[src/rtl/eth_parser_pkg.sv]
// Shared types and limits for the ethernet parser front-end blocks.
package eth_parser_pkg;

  typedef enum logic [0:0] {
    ARB_IDLE = 1'b0,
    ARB_BUSY = 1'b1
  } arb_state_t;

  localparam int ARB_MAX_PORTS = 16;
  localparam int ARB_CNT_W     = 32;

endpackage

[src/rtl/eth_tag_fifo.sv]
// Source-port tag FIFO: one entry per granted frame, popped per parser metadata completion.
module eth_tag_fifo #(
  parameter  int WIDTH = 2,
  parameter  int DEPTH = 4,
  localparam int AW    = $clog2(DEPTH)
) (
  input  logic             clk,
  input  logic             rst,
  input  logic             push_i,
  input  logic [WIDTH-1:0] din_i,
  input  logic             pop_i,
  output logic [WIDTH-1:0] dout_o,
  output logic             empty_o,
  output logic             full_o,
  output logic             underflow_o
);

  logic [WIDTH-1:0] mem_q [DEPTH];
  logic [AW:0]      wr_q, wr_d;
  logic [AW:0]      rd_q, rd_d;
  logic             uf_q, uf_d;
  logic             do_push_s, do_pop_s;

  // Extra pointer MSB distinguishes full from empty when the index bits match.
  assign empty_o     = (wr_q == rd_q);
  assign full_o      = (wr_q[AW] != rd_q[AW]) && (wr_q[AW-1:0] == rd_q[AW-1:0]);
  assign do_push_s   = push_i & ~full_o;
  assign do_pop_s    = pop_i & ~empty_o;
  assign dout_o      = mem_q[rd_q[AW-1:0]];
  assign underflow_o = uf_q;

  always_comb begin
    wr_d = wr_q;
    rd_d = rd_q;
    uf_d = uf_q | (pop_i & empty_o);
    if (do_push_s) begin
      wr_d = wr_q + {{AW{1'b0}}, 1'b1};
    end else begin
      wr_d = wr_q;
    end
    if (do_pop_s) begin
      rd_d = rd_q + {{AW{1'b0}}, 1'b1};
    end else begin
      rd_d = rd_q;
    end
  end

  always_ff @(posedge clk) begin
    if (rst) begin
      wr_q <= {(AW+1){1'b0}};
      rd_q <= {(AW+1){1'b0}};
      uf_q <= 1'b0;
    end else begin
      wr_q <= wr_d;
      rd_q <= rd_d;
      uf_q <= uf_d;
    end
  end

  always_ff @(posedge clk) begin
    if (do_push_s) begin
      mem_q[wr_q[AW-1:0]] <= din_i;
    end
  end

endmodule

[src/rtl/eth_parser_port_arbiter.sv]
// Frame-granular round-robin arbiter sharing one parser between NUM_PORTS AXI-Stream ports.
// Define ETH_ARB_STATS_EN to add per-port completed-frame counters on frame_count.
module eth_parser_port_arbiter
  import eth_parser_pkg::*;
#(
  parameter  int NUM_PORTS  = 4,
  parameter  int DATA_WIDTH = 64,
  parameter  int TAG_DEPTH  = 4,
  localparam int PORT_W     = $clog2(NUM_PORTS)
) (
`ifdef ETH_ARB_STATS_EN
  output logic [NUM_PORTS*ARB_CNT_W-1:0]  frame_count,
`endif
  input  logic                            clk,
  input  logic                            rst,
  input  logic [NUM_PORTS*DATA_WIDTH-1:0] s_axis_tdata,
  input  logic [NUM_PORTS-1:0]            s_axis_tvalid,
  output logic [NUM_PORTS-1:0]            s_axis_tready,
  input  logic [NUM_PORTS-1:0]            s_axis_tlast,
  output logic [DATA_WIDTH-1:0]           m_axis_tdata,
  output logic                            m_axis_tvalid,
  input  logic                            m_axis_tready,
  output logic                            m_axis_tlast,
  output logic [PORT_W-1:0]               grant_port,
  output logic                            busy,
  input  logic                            meta_done,
  output logic [PORT_W-1:0]               meta_port,
  output logic                            meta_port_valid,
  output logic                            tag_full,
  output logic                            tag_underflow
);

  arb_state_t        state_q, state_d;
  logic [PORT_W-1:0] grant_q, grant_d;
  logic [PORT_W-1:0] last_q, last_d;
  logic              tag_push_s, tag_empty_s, eop_s;

  // First valid port strictly after the last winner, wrapping modulo NUM_PORTS.
  function automatic logic [PORT_W-1:0] rr_pick(input logic [NUM_PORTS-1:0] valid,
                                                input logic [PORT_W-1:0]    last);
    logic [PORT_W-1:0] pick;
    logic              found;
    int                idx;
    pick  = {PORT_W{1'b0}};
    found = 1'b0;
    for (int i = 1; i <= NUM_PORTS; i++) begin
      idx = (int'(last) + i) % NUM_PORTS;
      if (!found && valid[idx]) begin
        pick  = PORT_W'(idx);
        found = 1'b1;
      end else begin
        found = found;
      end
    end
    return pick;
  endfunction

  assign busy       = (state_q == ARB_BUSY);
  assign grant_port = grant_q;
  assign eop_s      = busy & m_axis_tvalid & m_axis_tready & m_axis_tlast;

  always_comb begin
    state_d    = state_q;
    grant_d    = grant_q;
    last_d     = last_q;
    tag_push_s = 1'b0;
    case (state_q)
      ARB_IDLE: begin
        if ((|s_axis_tvalid) && !tag_full) begin
          grant_d    = rr_pick(s_axis_tvalid, last_q);
          tag_push_s = 1'b1;
          state_d    = ARB_BUSY;
        end else begin
          state_d = ARB_IDLE;
        end
      end
      ARB_BUSY: begin
        if (eop_s) begin
          last_d  = grant_q;
          state_d = ARB_IDLE;
        end else begin
          state_d = ARB_BUSY;
        end
      end
      default: begin
        state_d = ARB_IDLE;
      end
    endcase
  end

  // Zero-latency pass-through of the locked port; everything idles low otherwise.
  always_comb begin
    m_axis_tdata  = {DATA_WIDTH{1'b0}};
    m_axis_tvalid = 1'b0;
    m_axis_tlast  = 1'b0;
    s_axis_tready = {NUM_PORTS{1'b0}};
    if (state_q == ARB_BUSY) begin
      m_axis_tdata           = s_axis_tdata[grant_q*DATA_WIDTH +: DATA_WIDTH];
      m_axis_tvalid          = s_axis_tvalid[grant_q];
      m_axis_tlast           = s_axis_tlast[grant_q];
      s_axis_tready[grant_q] = m_axis_tready;
    end else begin
      s_axis_tready = {NUM_PORTS{1'b0}};
    end
  end

  always_ff @(posedge clk) begin
    if (rst) begin
      state_q <= ARB_IDLE;
      grant_q <= {PORT_W{1'b0}};
      last_q  <= PORT_W'(NUM_PORTS - 1);
    end else begin
      state_q <= state_d;
      grant_q <= grant_d;
      last_q  <= last_d;
    end
  end

  eth_tag_fifo #(
    .WIDTH (PORT_W),
    .DEPTH (TAG_DEPTH)
  ) u_tag_fifo (
    .clk         (clk),
    .rst         (rst),
    .push_i      (tag_push_s),
    .din_i       (grant_d),
    .pop_i       (meta_done),
    .dout_o      (meta_port),
    .empty_o     (tag_empty_s),
    .full_o      (tag_full),
    .underflow_o (tag_underflow)
  );

  assign meta_port_valid = ~tag_empty_s;

`ifdef ETH_ARB_STATS_EN
  logic [ARB_CNT_W-1:0] cnt_q [NUM_PORTS];

  always_ff @(posedge clk) begin
    if (rst) begin
      for (int i = 0; i < NUM_PORTS; i++) begin
        cnt_q[i] <= {ARB_CNT_W{1'b0}};
      end
    end else if (eop_s) begin
      cnt_q[grant_q] <= cnt_q[grant_q] + {{(ARB_CNT_W-1){1'b0}}, 1'b1};
    end
  end

  for (genvar g = 0; g < NUM_PORTS; g++) begin : g_cnt
    assign frame_count[g*ARB_CNT_W +: ARB_CNT_W] = cnt_q[g];
  end
`endif

endmodule
[config.mk]
export PLATFORM = asap7
export DESIGN_NAME = eth_parser_port_arbiter
export DESIGN_NICKNAME = d
export VERILOG_FILES = /design/src/rtl/eth_parser_pkg.sv /design/src/rtl/eth_tag_fifo.sv /design/src/rtl/eth_parser_port_arbiter.sv
export SDC_FILE = /design/constraint.sdc
export NUM_CORES = 1
export LEC_CHECK = 0
export ABC_AREA = 1
export BUFFER_PORTS_ARGS = -buffer_cell BUFx2_ASAP7_75t_R
export CORE_ASPECT_RATIO = 0.7
export CORE_MARGIN = 0.5
export CORE_UTILIZATION = 30
export CORNER = BC
export CTS_CLUSTER_SIZE = 24
export DETAILED_ROUTE_END_ITERATION = 10
export PLACE_DENSITY_LB_ADDON = 0.2
export SKIP_LAST_GASP = 1
export SLEW_MARGIN = 40
export SYNTH_ARGS = -nofsm -noshare
export SYNTH_HDL_FRONTEND = slang
export SYNTH_SLANG_ARGS = --single-unit
[constraint.sdc]
# times in ps, capacitances in fF
create_clock -name clk -period 360 [get_ports clk]
set_clock_uncertainty 20 [all_clocks]
set_input_delay 18 -clock clk [delete_from_list [all_inputs] [get_ports clk]]
set_output_delay 18 -clock clk [all_outputs]
set_load 1 [all_outputs]
==> results, run 1 <==
- For this run, the number of Yosys warnings is 1.
- The worst setup path is of the flop to output pin kind.
- Setup slack on the critical path of the routed design comes to 53.69 ps.
- The number of clock buffers inserted by TritonCTS is 3.
- The run finished with clean final reports.
- The number of iterations in the first detailed-routing pass is 2.
- The number of violations of the max-capacitance limit is 0.
- Dividing the final minimum period by the clock period gives 85.09%.
- The number of placed instances, taps included, is a little under 800.
- The power consumption is 0.6206 mW.
- Each instance of the synthesized netlist takes up on average around 0.12 sq um.
- Counting instances, the worst hold path has a depth of 5.
- Sequential cells were found to cover 13.77% of the synthesized design area.
- After Yosys synthesis, and, or, nand and nor cells account for between 10 and 15% of the synthesized area.
- The initial utilization of the core area, before any placement, comes to between 30% and 40%.
- The cell type with the highest aggregate area in the netlist is AO22x1_ASAP7_75t_R.
- The worst vdd rail ir drop is just under 0.003 V.
- The source of the worst register-to-register timing path is busy.
- The critical path goes through INVx2, NOR2x1, BUFx6f, AO22x1, OA21x2, BUFx2.
- The finished layout holds 800 standard cells, fillers aside.
- The type of the tightest min-delay check is primary input to flop.
- Clock tree synthesis found a total of 22 sinks.
- The final-report max-slew violation count is 0.
- The area of the die is about 180 sq um.
- The total nets after synthesis is around 670.
- STA puts the critical path data required time at 322 ps.
- Counting cells, the worst reg-to-reg path comes to 7.
- The slowest stage of the critical path belongs to the cell DFFHQNx1_ASAP7_75t_R.
- The total leakage power is 40.97 nW.
- The post-cts gate resize count is 0.
- The synthesized netlist devotes around 63% of its cell area to compound gates.
- The dominant combinational cell family by area after synthesis is compound AO/OA/AOI/OAI gates.
- The floorplan die width is roughly 16 microns.
- CTS built an H-tree with a depth of 1.
- The region available for standard cell placement spans 152.4 sq um.
- The area of combinational cells with multiple inputs is between 30 and 40 sq um.
- The post-synthesis cell area is around 47 sq um.
- The cell family contributing the most delay on the critical path is buffers and inverters.
- After clock tree synthesis, the clock-pin slew on the worst setup and hold paths is 19 ps.
- The worst hold path begins at rst.
- The number of placement rows is 38.
- The final hold violation count is 0.
- The netlist uses 25 different library cells.
- Timing would allow up to around 3300 MHz.
- The die height is 11.43 microns.
- The ratio of total power to cell area is approximately 8600 nW/um^2.
- The later pin in the worst-skew pair is clocked with a latency of about 40 ps.
- Once detailed placement completed, the half-perimeter wirelength came to ~1500 microns.
- 0 antenna diodes ended up in the layout.
- After clock tree synthesis, the setup repair step added 0 buffers.
- Across the whole layout, storage elements account for roughly 6.4 sq um.
- In this run the remaining antenna-violating nets after routing total 0.
- The nature of the critical path endpoint is an output pin.
- The worst path buffer plus inverter count is 3.
- During placement, the flow inserted port buffers numbering about 350.
- The ratio of routed vias to standard cells is between 7 and 8.
- The post-synthesis register bit count is 22.
- Ranked by total cell area, the synthesized netlist is headed by AO22x1_ASAP7_75t_R, OA21x2_ASAP7_75t_R, DFFHQNx1_ASAP7_75t_R.
- The clock passes through at most 2 buffers.
- In the layout the commonest cells are BUFx2_ASAP7_75t_R, AO22x1_ASAP7_75t_R, OA21x2_ASAP7_75t_R.
- The normalized max-slew margin is 51.19%.
- The final setup TNS is 0 ps.
- The area growth from synthesis to layout is 55.04%.
- The critical path startpoint category is a flop.
- At the end of the flow, the number of nets in the layout was roughly 990.
- Global routing consumed, over all layers together, between 10% and 20% of the routing resources.
- Setup repair after global routing left no endpoint under its margin.
- Dividing the detail-routed wire length by the instance count gives between 2 and 2.5 microns.
- The fraction of synthesized cell area taken by the top area cell type is a little over a third.
- Entering global routing, the biggest net connects ~70 pins.
- The fraction of layout instances using a drive strength above 1 is a little over three fifths.
- The synthesized-area fraction occupied by adder cells is 0%.
- The largest fanout on the critical path is 46.
- After filler insertion, the fill cell instance count of the layout stands at around 830.
- The total number of vias is around 5700.
- The worst setup slack after placement is roughly 110 ps.
- Summed over all layers, the routed wires come to 1801 microns.
- The synthesized netlist devotes about 1.8% of its cell area to XOR and XNOR gates.
- The final estimated routing congestion in global placement is roughly 0.57.
- For the pin with the worst max-slew slack, the measured transition is around 160 ps.
- The first-pass GRT wire length is 2723 microns.
- The total DRC errors in the routed layout is 0.
- Leaving out fill and tap cells, the most frequent cell in the layout is BUFx2_ASAP7_75t_R.
- The CTS tree is built.
- The count of endpoints failing setup in the final report is 0.
- The arrival time of data at the critical path endpoint is 268 ps.
- The endpoint of the worst register-to-register path is last_q[0].
- The worst-case register-to-register setup slack is just over 100 ps.
- The leftover overflow at the end of global routing is 0.
- In this run the count of I/O pins placed on the die edge is approximately 350.
- For hold timing, the worst endpoint is u_tag_fifo.rd_q[0].
- The largest stage delay on the critical path is approximately 50 ps.
- The post-synthesis instance total is ~400.
- The via count of the first global-routing pass is 5630.
- The detailed router finished its first iteration with 28 violations.
- The shortest period the worst path allows is 306.3 ps.
- The root buffer selected by CTS is BUFx4_ASAP7_75t_R.
## cell type report
cell class                 count  area share (%)
inverter                      25           1.534
clock inverter                 1          0.1009
multi-input combinational    317           49.79
tap                           76           3.068
clock buffer                   3          0.4238
sequential                    22           8.880
timing repair buffer         356           36.21
## cells in the mapped netlist
library cell	instances
AND2x2_ASAP7_75t_R	10
AND2x4_ASAP7_75t_R	1
AND3x1_ASAP7_75t_R	8
AND4x1_ASAP7_75t_R	1
AO21x1_ASAP7_75t_R	15
AO21x2_ASAP7_75t_R	1
AO22x1_ASAP7_75t_R	130
AOI211x1_ASAP7_75t_R	1
AOI21x1_ASAP7_75t_R	14
AOI22x1_ASAP7_75t_R	2
BUFx2_ASAP7_75t_R	37
BUFx4f_ASAP7_75t_R	1
BUFx6f_ASAP7_75t_R	2
DFFHQNx1_ASAP7_75t_R	22
INVx1_ASAP7_75t_R	24
INVx2_ASAP7_75t_R	1
NAND2x1_ASAP7_75t_R	21
NOR2x1_ASAP7_75t_R	22
NOR2x2_ASAP7_75t_R	2
OA21x2_ASAP7_75t_R	74
OAI21x1_ASAP7_75t_R	9
OR3x1_ASAP7_75t_R	1
XNOR2x2_ASAP7_75t_R	1
XOR2x1_ASAP7_75t_R	2
XOR2x2_ASAP7_75t_R	2
## flip-flops by register name (all words and copies together), names as in the netlist, named ones only
signal	count
last_q	2
u_tag_fifo.rd_q	3
u_tag_fifo.wr_q	3
u_tag_fifo.underflow_o	1
busy	1
u_tag_fifo.mem_q	8
grant_port	2
## cells by family (layout without fill, tap and decap cells)
group                  count (synthesis)  after routing
buffers and inverters                 65            385
AND/OR/NAND/NOR                       66             66
AO/OA/AOI/OAI                        246            246
flip-flops                            22             22
XOR/XNOR                               5              5
## what timing repair did
| item | CTS | global route |
|---|---|---|
| hold buffers | 5 | 0 |
| setup endpoints to repair | 0 | 0 |
| hold endpoints to repair | 10 | 0 |
## per-layer routing
metal / global-route usage, % / vias to the layer above / wire (microns)
M1: - / 2172 / -
M2: 23.35 / 2716 / 545
M3: 21.29 / 529 / 735
M4: 5.479 / 234 / 311
M5: 6.360 / 0 / 208
M6: 0 / 0 / 0
M7: 0 / - / 0
## worst max path at each step
| stage | start | end | slack, ps | cells past startpoint |
|---|---|---|---|---|
| after detailed placement | last_q[0] | u_tag_fifo.mem_q[2][0] | 105 | 8 |
| after global routing | grant_port[1] | m_axis_tdata[38] | 47 | 6 |
| after CTS | grant_port[0] | m_axis_tdata[1] | 61 | 6 |
| after global placement | last_q[0] | u_tag_fifo.mem_q[2][0] | 110 | 8 |
| final | grant_port[0] | m_axis_tdata[1] | 54 | 6 |
| after floorplan | busy | u_tag_fifo.mem_q[3][0] | 152 | 7 |
## report_power, final
group,switching (mW),internal [mW]
sequential,0.0196,0.135
clock,0.0303,0.0216
combinational,0.178,0.236
## worst reg2reg max path, stage delays in order, from the launching register on
cell and delay (ps):
DFFHQNx1_ASAP7_75t_R 52, INVx1_ASAP7_75t_R 16, BUFx3_ASAP7_75t_R 48, NAND2x1_ASAP7_75t_R 54
AO21x1_ASAP7_75t_R 17, NOR2x1_ASAP7_75t_R 18, OAI21x1_ASAP7_75t_R 13, AO21x1_ASAP7_75t_R 15
## through the flow
stage,hold WS [ps],util (%),cell area [sq um]
floorplan,13.27,-,46.60
global placement,19.73,46.93,71.50
detailed placement,20.03,46.93,71.50
CTS,1.749,47.42,72.24
global route,3.325,47.42,72.24
finish,2.465,47.42,72.24
Note: power is estimated with default switching activity, not from simulation.
==> run 2: changes to the inputs <==
CORE_MARGIN = 2   (was 0.5)
==> run 2 against run 1 <==
Compared with the run above: die area increased by 50%; routed wire length increased by 38%; via count increased by 2.1%; hold slack got worse by 0.063 ps; design area decreased by 0.10%; register-to-register slack got worse by 3 ps; worst setup slack got worse by 1.5 ps; non-clock buffer count unchanged; count of clock-buffer cells in the layout unchanged.
==> results, run 2 (synthesis results as in run 1) <==
- The depth of the worst hold-timing path is 5 (unchanged).
- The run finished with clean final reports.
- The slew at the pin with the worst max-slew slack is 147.1 ps (-9.077 ps).
- The starting DRC count in detailed routing is 95 (+240%).
- The total DRC errors in the routed layout came to 0 (unchanged).
- The critical path in this run is classified as flop to output pin.
- The deepest level of the CTS H-tree is 1 (unchanged).
- The arrival time of data at the critical path endpoint is 270 ps (+2 ps).
- The floorplan die width is 18.90 microns (+19%).
- The number of placement rows was 38 (unchanged).
- The endpoint of the worst register-to-register path is grant_port[0].
- The ratio of total power to cell area is 8666 nW/um^2 (+0.88%).
- The fraction of layout instances using a drive strength above 1 came to 62.43% (unchanged).
- The final estimated routing congestion in global placement came to 0.6057 (+5.8%).
- The worst setup path is captured at an output pin.
- The number of placed cells counting well taps is 790 (-0.13%).
- The worst vdd rail ir drop is 0.002721 V (-6.5%).
- The overall track demand over capacity in global routing was 10.21% (-1.2 points).
- The boundary pin count came to 346 (unchanged).
- The count of cells along the worst register-to-register path was 9 (+2).
- The worst-case register-to-register setup slack is 99 ps (-3 ps).
- The number of flip-flops in the largest register is 8 (unchanged).
- The maximum clock frequency is 3249 MHz (-0.49%).
- The CTS tree is built.
- The relative area change from synthesis to final layout is 54.88%.
- The largest fanout on the critical path is 54 (+17%).
- The normalized max-slew margin is 54.03% (+2.8 points).
- The average routed wire per standard cell is 3.096 microns (+38%).
- The wire length on M4 was 467 microns (+50%).
- The count of buffers inserted at the top-level ports is 345 (unchanged).
- The total routed wirelength came to 2477 microns (+38%).
- The leftover overflow at the end of global routing is 0 (unchanged).
- The net switching power is 0.2328 mW (+2.3%).
- The instance area at placement is 71.35 sq um (-0.20%).
- The detailed-routed wire length on M3 is 926 microns (+26%).
- The root buffer selected by CTS is BUFx4_ASAP7_75t_R.
- The area of the die was 272.6 sq um (+50%).
- The total leakage power is 40.84 nW (-0.32%).
- The number of clock buffers inserted by TritonCTS is 3 (unchanged).
- The number of antenna cells inserted is 0 (unchanged).
- The sum of routed wire segments on M2 is 744 microns (+37%).
- The core footprint is 151.8 sq um (-0.36%).
- The final setup TNS is 0 ps (unchanged).
- The data required time at the worst endpoint is 322 ps (about the same).
- The pin count of the biggest net entering global routing came to 70 (-1.4%).
- The worst register-to-register path begins at last_q[0].
- The area of all placed cells without fillers is 72.17 sq um (-0.10%).
- The ratio of routed vias to standard cells came to 7.210 (+2.1%).
- The worst hold path terminates at u_tag_fifo.rd_q[0].
- The total number of vias is 5768 (+2.1%).
- The count of antenna-violating nets left after detailed routing is 0 (unchanged).
- The startpoint of the worst hold path is rst.
- The cell internal power dissipation is 0.3926 mW (about the same).
- STA classifies the critical path startpoint as a flop.
- The type of the tightest min-delay check is primary input to flop.
- The top cell types in the final layout, fill and taps aside, are BUFx2_ASAP7_75t_R, AO22x1_ASAP7_75t_R, OA21x2_ASAP7_75t_R.
- The ratio of final minimum period to clock period was 85.51% (+0.42 points).
- The die height is 14.43 microns (+26%).
- The effective utilization at floorplan was 30.70% (+0.11 points).
- The number of sinks handled by clock tree synthesis came to 22 (unchanged).
- The first-pass GRT wire length is 3482 microns (+28%).
- The fraction of power spent switching nets was 37.22% (+0.55 points).
- The final hold violation count is 0 (unchanged).
- The number of violations of the max-capacitance limit was 0 (unchanged).
- The sequential share of power is 24.7% (-0.2 points).
- The maximum number of buffers from clock root to sink is 2 (unchanged).
- The final net count is 993 (unchanged).
- The share of the core filled with cells in the final layout is 47.54% (+0.12 points).
- The worst-skew pair later-pin latency is 41 ps (about the same).
- The count of endpoints failing setup in the final report is 0 (unchanged).
- The clock network fraction of design power came to 8.4% (about the same).
- The HPWL after detailed placement came to 2114 microns (+41%).
- Setup repair after global routing left no endpoint under its margin.
- The worst setup margin is 52.17 ps (-1.518 ps).
- The final non-filler cell total is 800 (unchanged).
- The clock-pin slew on the worst setup and hold paths is 20 ps (about the same).
- The combinational fraction of design power is 66.9% (+0.2 points).
- The number of iterations in the first detailed-routing pass was 3 (+1).
- The final-report max-slew violation count came to 0 (unchanged).
- The shortest period the worst path allows is 307.8 ps (+1.518 ps).
- The via count of the first global-routing pass is 5360 (-4.8%).
- The library cell used most frequently in the layout, excluding fill and tap cells, is BUFx2_ASAP7_75t_R.
- The worst setup slack after placement is 105.1 ps (-0.1500 ps).
-- run 2: cell count changes in the layout (fill, tap and decap cells not counted) --
cell	before	now
BUFx2_ASAP7_75t_R	350	351
BUFx6f_ASAP7_75t_R	2	1
-- run 2: layout make-up --
type,count,area [sq um]
fillers,850,79.64
multi-input cells,317,35.97
repair buffers,356,26.08
flip-flops and latches,22,6.415
well taps,76,2.216
inverters,25,1.108
clock buffers,3,0.3062
clock inverters,1,0.07290
-- run 2: power groups by stage --
stage | Sequential (mW) | Clock [mW] | Combinational, mW
after global placement | 0.158 | 0 | 0.416
after floorplan | 0.153 | 0 | 0.286
after CTS | 0.155 | 0.0534 | 0.421
final | 0.154 | 0.0526 | 0.418
after detailed placement | 0.158 | 0 | 0.418
after global routing | 0.156 | 0.0556 | 0.440
-- run 2: timing repair --
item                                   4_1_cts  5_1_grt
gates resized for setup                      0        0
endpoints found under the hold margin       10        0
setup buffers                                0        0
hold buffers                                 6        0
-- run 2: per-stage QoR --
step                hold WS, ps  total power, mW
floorplan                 13.27           0.4385
global placement          19.56           0.5740
detailed placement        19.77           0.5766
CTS                       2.365           0.6292
global route              2.554           0.6518
finish                    2.402           0.6254
-- run 2: per-layer routing --
metal | share of wire (%) | global-route usage, %
M2 | 30 | 18.47
M3 | 37 | 17.33
M4 | 19 | 8.079
M5 | 14 | 7.167
M6 | 0 | 0
M7 | 0 | 0
-- run 2: worst max path at each step --
stage,slack (ps),end,cells after the start,from
finish,52,m_axis_tdata[16],6,grant_port[1]
global route,43,m_axis_tdata[16],6,grant_port[1]
CTS,58,m_axis_tdata[9],6,grant_port[1]
detailed placement,105,m_axis_tdata[17],6,grant_port[1]
global placement,108,m_axis_tdata[17],6,grant_port[1]
floorplan,152,u_tag_fifo.mem_q[3][0],7,busy
-- run 2: worst max-delay path, cell delays in order, from the launching register on --
cell,delay (ps)
DFFHQNx1_ASAP7_75t_R,51
INVx1_ASAP7_75t_R,19
NOR2x1_ASAP7_75t_R,32
BUFx3_ASAP7_75t_R,41
AO22x1_ASAP7_75t_R,36
OA21x2_ASAP7_75t_R,17
BUFx2_ASAP7_75t_R,14
==> run 3: changes to the inputs <==
CORE_MARGIN = 1   (was 2)
RECOVER_POWER = 100   (was default)
==> run 3 against run 2 <==
Compared with the run above: global-route usage increased by 0.67 points; largest cell class unchanged; die area decreased by 23%; design area about the same; sequential power about the same; hold slack got worse by 1.0 ps; total power decreased by 0.42%; clock power about the same; maximum frequency decreased by 4.0%.
==> results, run 3 (synthesis results as in run 1) <==
- The final net count is 993 (unchanged).
- The startpoint of the worst hold path is rst.
- The overall track demand over capacity in global routing came to 10.88% (+0.67 points).
- The number of sinks handled by clock tree synthesis is 22 (unchanged).
- The setup fix buffers added after clock tree synthesis is 0 (unchanged).
- The largest fanout on the critical path is 42 (-22%).
- On the critical path the largest part of the delay comes from buffers and inverters.
- The worst path buffer plus inverter count came to 3 (unchanged).
- The critical-path cell with the highest stage delay is INVx1_ASAP7_75t_R.
- The type of the tightest min-delay check is primary input to flop.
- The count of endpoints failing setup in the final report was 0 (unchanged).
- The total leakage power is 40.84 nW (about the same).
- The starting DRC count in detailed routing is 90 (-5.3%).
- The final-report max-slew violation count is 0 (unchanged).
- The data required time at the worst endpoint was 322 ps (about the same).
- The most common cell after layout, fill and taps aside is BUFx2_ASAP7_75t_R.
- The effective utilization at floorplan came to 30.58% (-0.11 points).
- The count of buffers inserted at the top-level ports is 345 (unchanged).
- The count of cells along the worst register-to-register path is 6 (-3).
- The largest stage delay on the critical path was 75 ps (+23 ps).
- The deepest level of the CTS H-tree is 1 (unchanged).
- The first-pass GRT wire length is 2930 microns (-16%).
- The total routed wirelength was 2022 microns (-18%).
- The shortest period the worst path allows is 320.7 ps (+12.82 ps).
- The fraction of layout instances using a drive strength above 1 is 62.15% (-0.28 points).
- The run finished with clean final reports.
- The relative area change from synthesis to final layout came to 54.85% (about the same).
- The number of clock buffers inserted by TritonCTS is 3 (unchanged).
- The ratio of routed vias to standard cells is 7.070 (-1.9%).
- The number of iterations in the first detailed-routing pass is 2 (-1).
- The maximum number of buffers from clock root to sink was 2 (unchanged).
- The total DRC errors in the routed layout was 0 (unchanged).
- The worst vdd rail ir drop is 0.003293 V (+21%).
- The startpoint identified for the worst register-to-register timing path is busy.
- The critical path startpoint category is a flop.
- The number of flip-flops in the largest register is 8 (unchanged).
- The slew at the pin with the worst max-slew slack is 161.6 ps (+14.46 ps).
- The worst-skew pair later-pin latency was 41 ps (about the same).
- The worst-case register-to-register setup slack is 61 ps (-38 ps).
- The maximum clock frequency is 3119 MHz (-4.0%).
- The pin count of the biggest net entering global routing came to 62 (-11%).
- Leaving out fill and tap cells, the most frequent cells in the layout are BUFx2_ASAP7_75t_R, AO22x1_ASAP7_75t_R, OA21x2_ASAP7_75t_R.
- The core footprint is 152.4 sq um (+0.36%).
- The number of placement rows is 38 (unchanged).
- The arrival time of data at the critical path endpoint is 283 ps (+13 ps).
- The ratio of total power to cell area is 8631 nW/um^2 (-0.40%).
- The number of violations of the max-capacitance limit is 0 (unchanged).
- The worst setup margin is 39.35 ps (-12.82 ps).
- The clock-pin slew on the worst setup and hold paths was 21 ps (about the same).
- The signal on the critical path passes through INVx1, BUFx3, OA21x2, BUFx2.
- The normalized max-slew margin is 49.51% (-4.5 points).
- The final hold violation count came to 0 (unchanged).
- The leftover overflow at the end of global routing is 0 (unchanged).
- The depth of the worst hold-timing path was 5 (unchanged).
- The final setup TNS was 0 ps (unchanged).
- The average routed wire per standard cell came to 2.528 microns (-18%).
- The ratio of final minimum period to clock period is 89.07% (+3.6 points).
- The worst setup path is of the flop to output pin kind.
- The number of antenna cells inserted is 0 (unchanged).
- The boundary pin count is 346 (unchanged).
- The post-cts gate resize count is 0 (unchanged).
- The area of the die was 210.0 sq um (-23%).
- The worst setup slack after placement is 108.4 ps (+3.333 ps).
- The die height is 12.43 microns (-14%).
- The via count of the first global-routing pass is 5639 (+5.2%).
- The final estimated routing congestion in global placement is 0.6030 (-0.45%).
- STA classifies the critical path endpoint as an output pin.
- The floorplan die width came to 16.90 microns (-11%).
- The CTS tree is built.
- The endpoint of the worst register-to-register path is u_tag_fifo.wr_q[2].
- The total number of vias is 5656 (-1.9%).
- The root buffer cell chosen for the clock tree is BUFx4_ASAP7_75t_R.
- Setup repair after global routing left no endpoint under its margin.
- The HPWL after detailed placement was 1688 microns (-20%).
- The count of antenna-violating nets left after detailed routing was 0 (unchanged).
-- run 3: worst max-delay path by stage --
stage / cells after the start / from / slack, ps / end
after floorplan: 7 / busy / 152 / u_tag_fifo.mem_q[3][0]
after global placement: 8 / grant_port[1] / 110 / busy
after detailed placement: 8 / grant_port[1] / 108 / busy
after CTS: 6 / grant_port[0] / 65 / m_axis_tdata[56]
after global routing: 4 / busy / 31 / m_axis_tdata[31]
final: 4 / busy / 39 / m_axis_tdata[32]
-- run 3: power by group --
group	switching [mW]	total (mW)	internal (mW)	leakage, nW
clock	0.0308	0.0524	0.0216	0.277
combinational	0.180	0.416	0.236	37.2
sequential	0.0195	0.154	0.135	3.39
-- run 3: what timing repair did --
item	4_1_cts	5_1_grt
hold buffers	5	0
setup endpoints to repair	0	0
endpoints found under the hold margin	10	0
-- run 3: worst register-to-register path, stage by stage (launching register included) --
cell and delay [ps]:
DFFHQNx1_ASAP7_75t_R 51, INVx1_ASAP7_75t_R 75, AO21x1_ASAP7_75t_R 28, AO21x1_ASAP7_75t_R 46, NOR2x1_ASAP7_75t_R 42, AOI21x1_ASAP7_75t_R 15, OA21x2_ASAP7_75t_R 17
-- run 3: layout make-up --
cell class              count  area [sq um]
clock buffers               3        0.3062
clock inverters             1       0.07290
fillers                   842         80.20
inverters                  25         1.094
multi-input cells         317         35.95
flip-flops and latches     22         6.415
well taps                  76         2.216
repair buffers            356         26.10
-- run 3: per-stage QoR --
stage / cells / hold WS [ps] / util [%] / power (mW) / area, sq um
final: 800 / 1.356 / 47.36 / 0.6228 / 72.16
after global placement: 791 / 19.63 / 46.90 / 0.5698 / 71.46
after detailed placement: 791 / 19.65 / 46.90 / 0.5728 / 71.46
after CTS: 800 / 1.916 / 47.39 / 0.6240 / 72.20
after global routing: 800 / 1.833 / 47.36 / 0.6492 / 72.16
after floorplan: 404 / 13.27 / - / 0.4385 / 46.60
-- run 3: per-layer routing --
| metal | track usage, % | wire length [microns] | vias to the layer above |
|---|---|---|---|
| M6 | 0 | 0 | 0 |
| M5 | 4.180 | 199 | 0 |
| M3 | 20.57 | 825 | 529 |
| M4 | 6.446 | 352 | 214 |
| M1 | - | - | 2173 |
| M2 | 22.29 | 645 | 2740 |
| M7 | 0 | 0 | - |
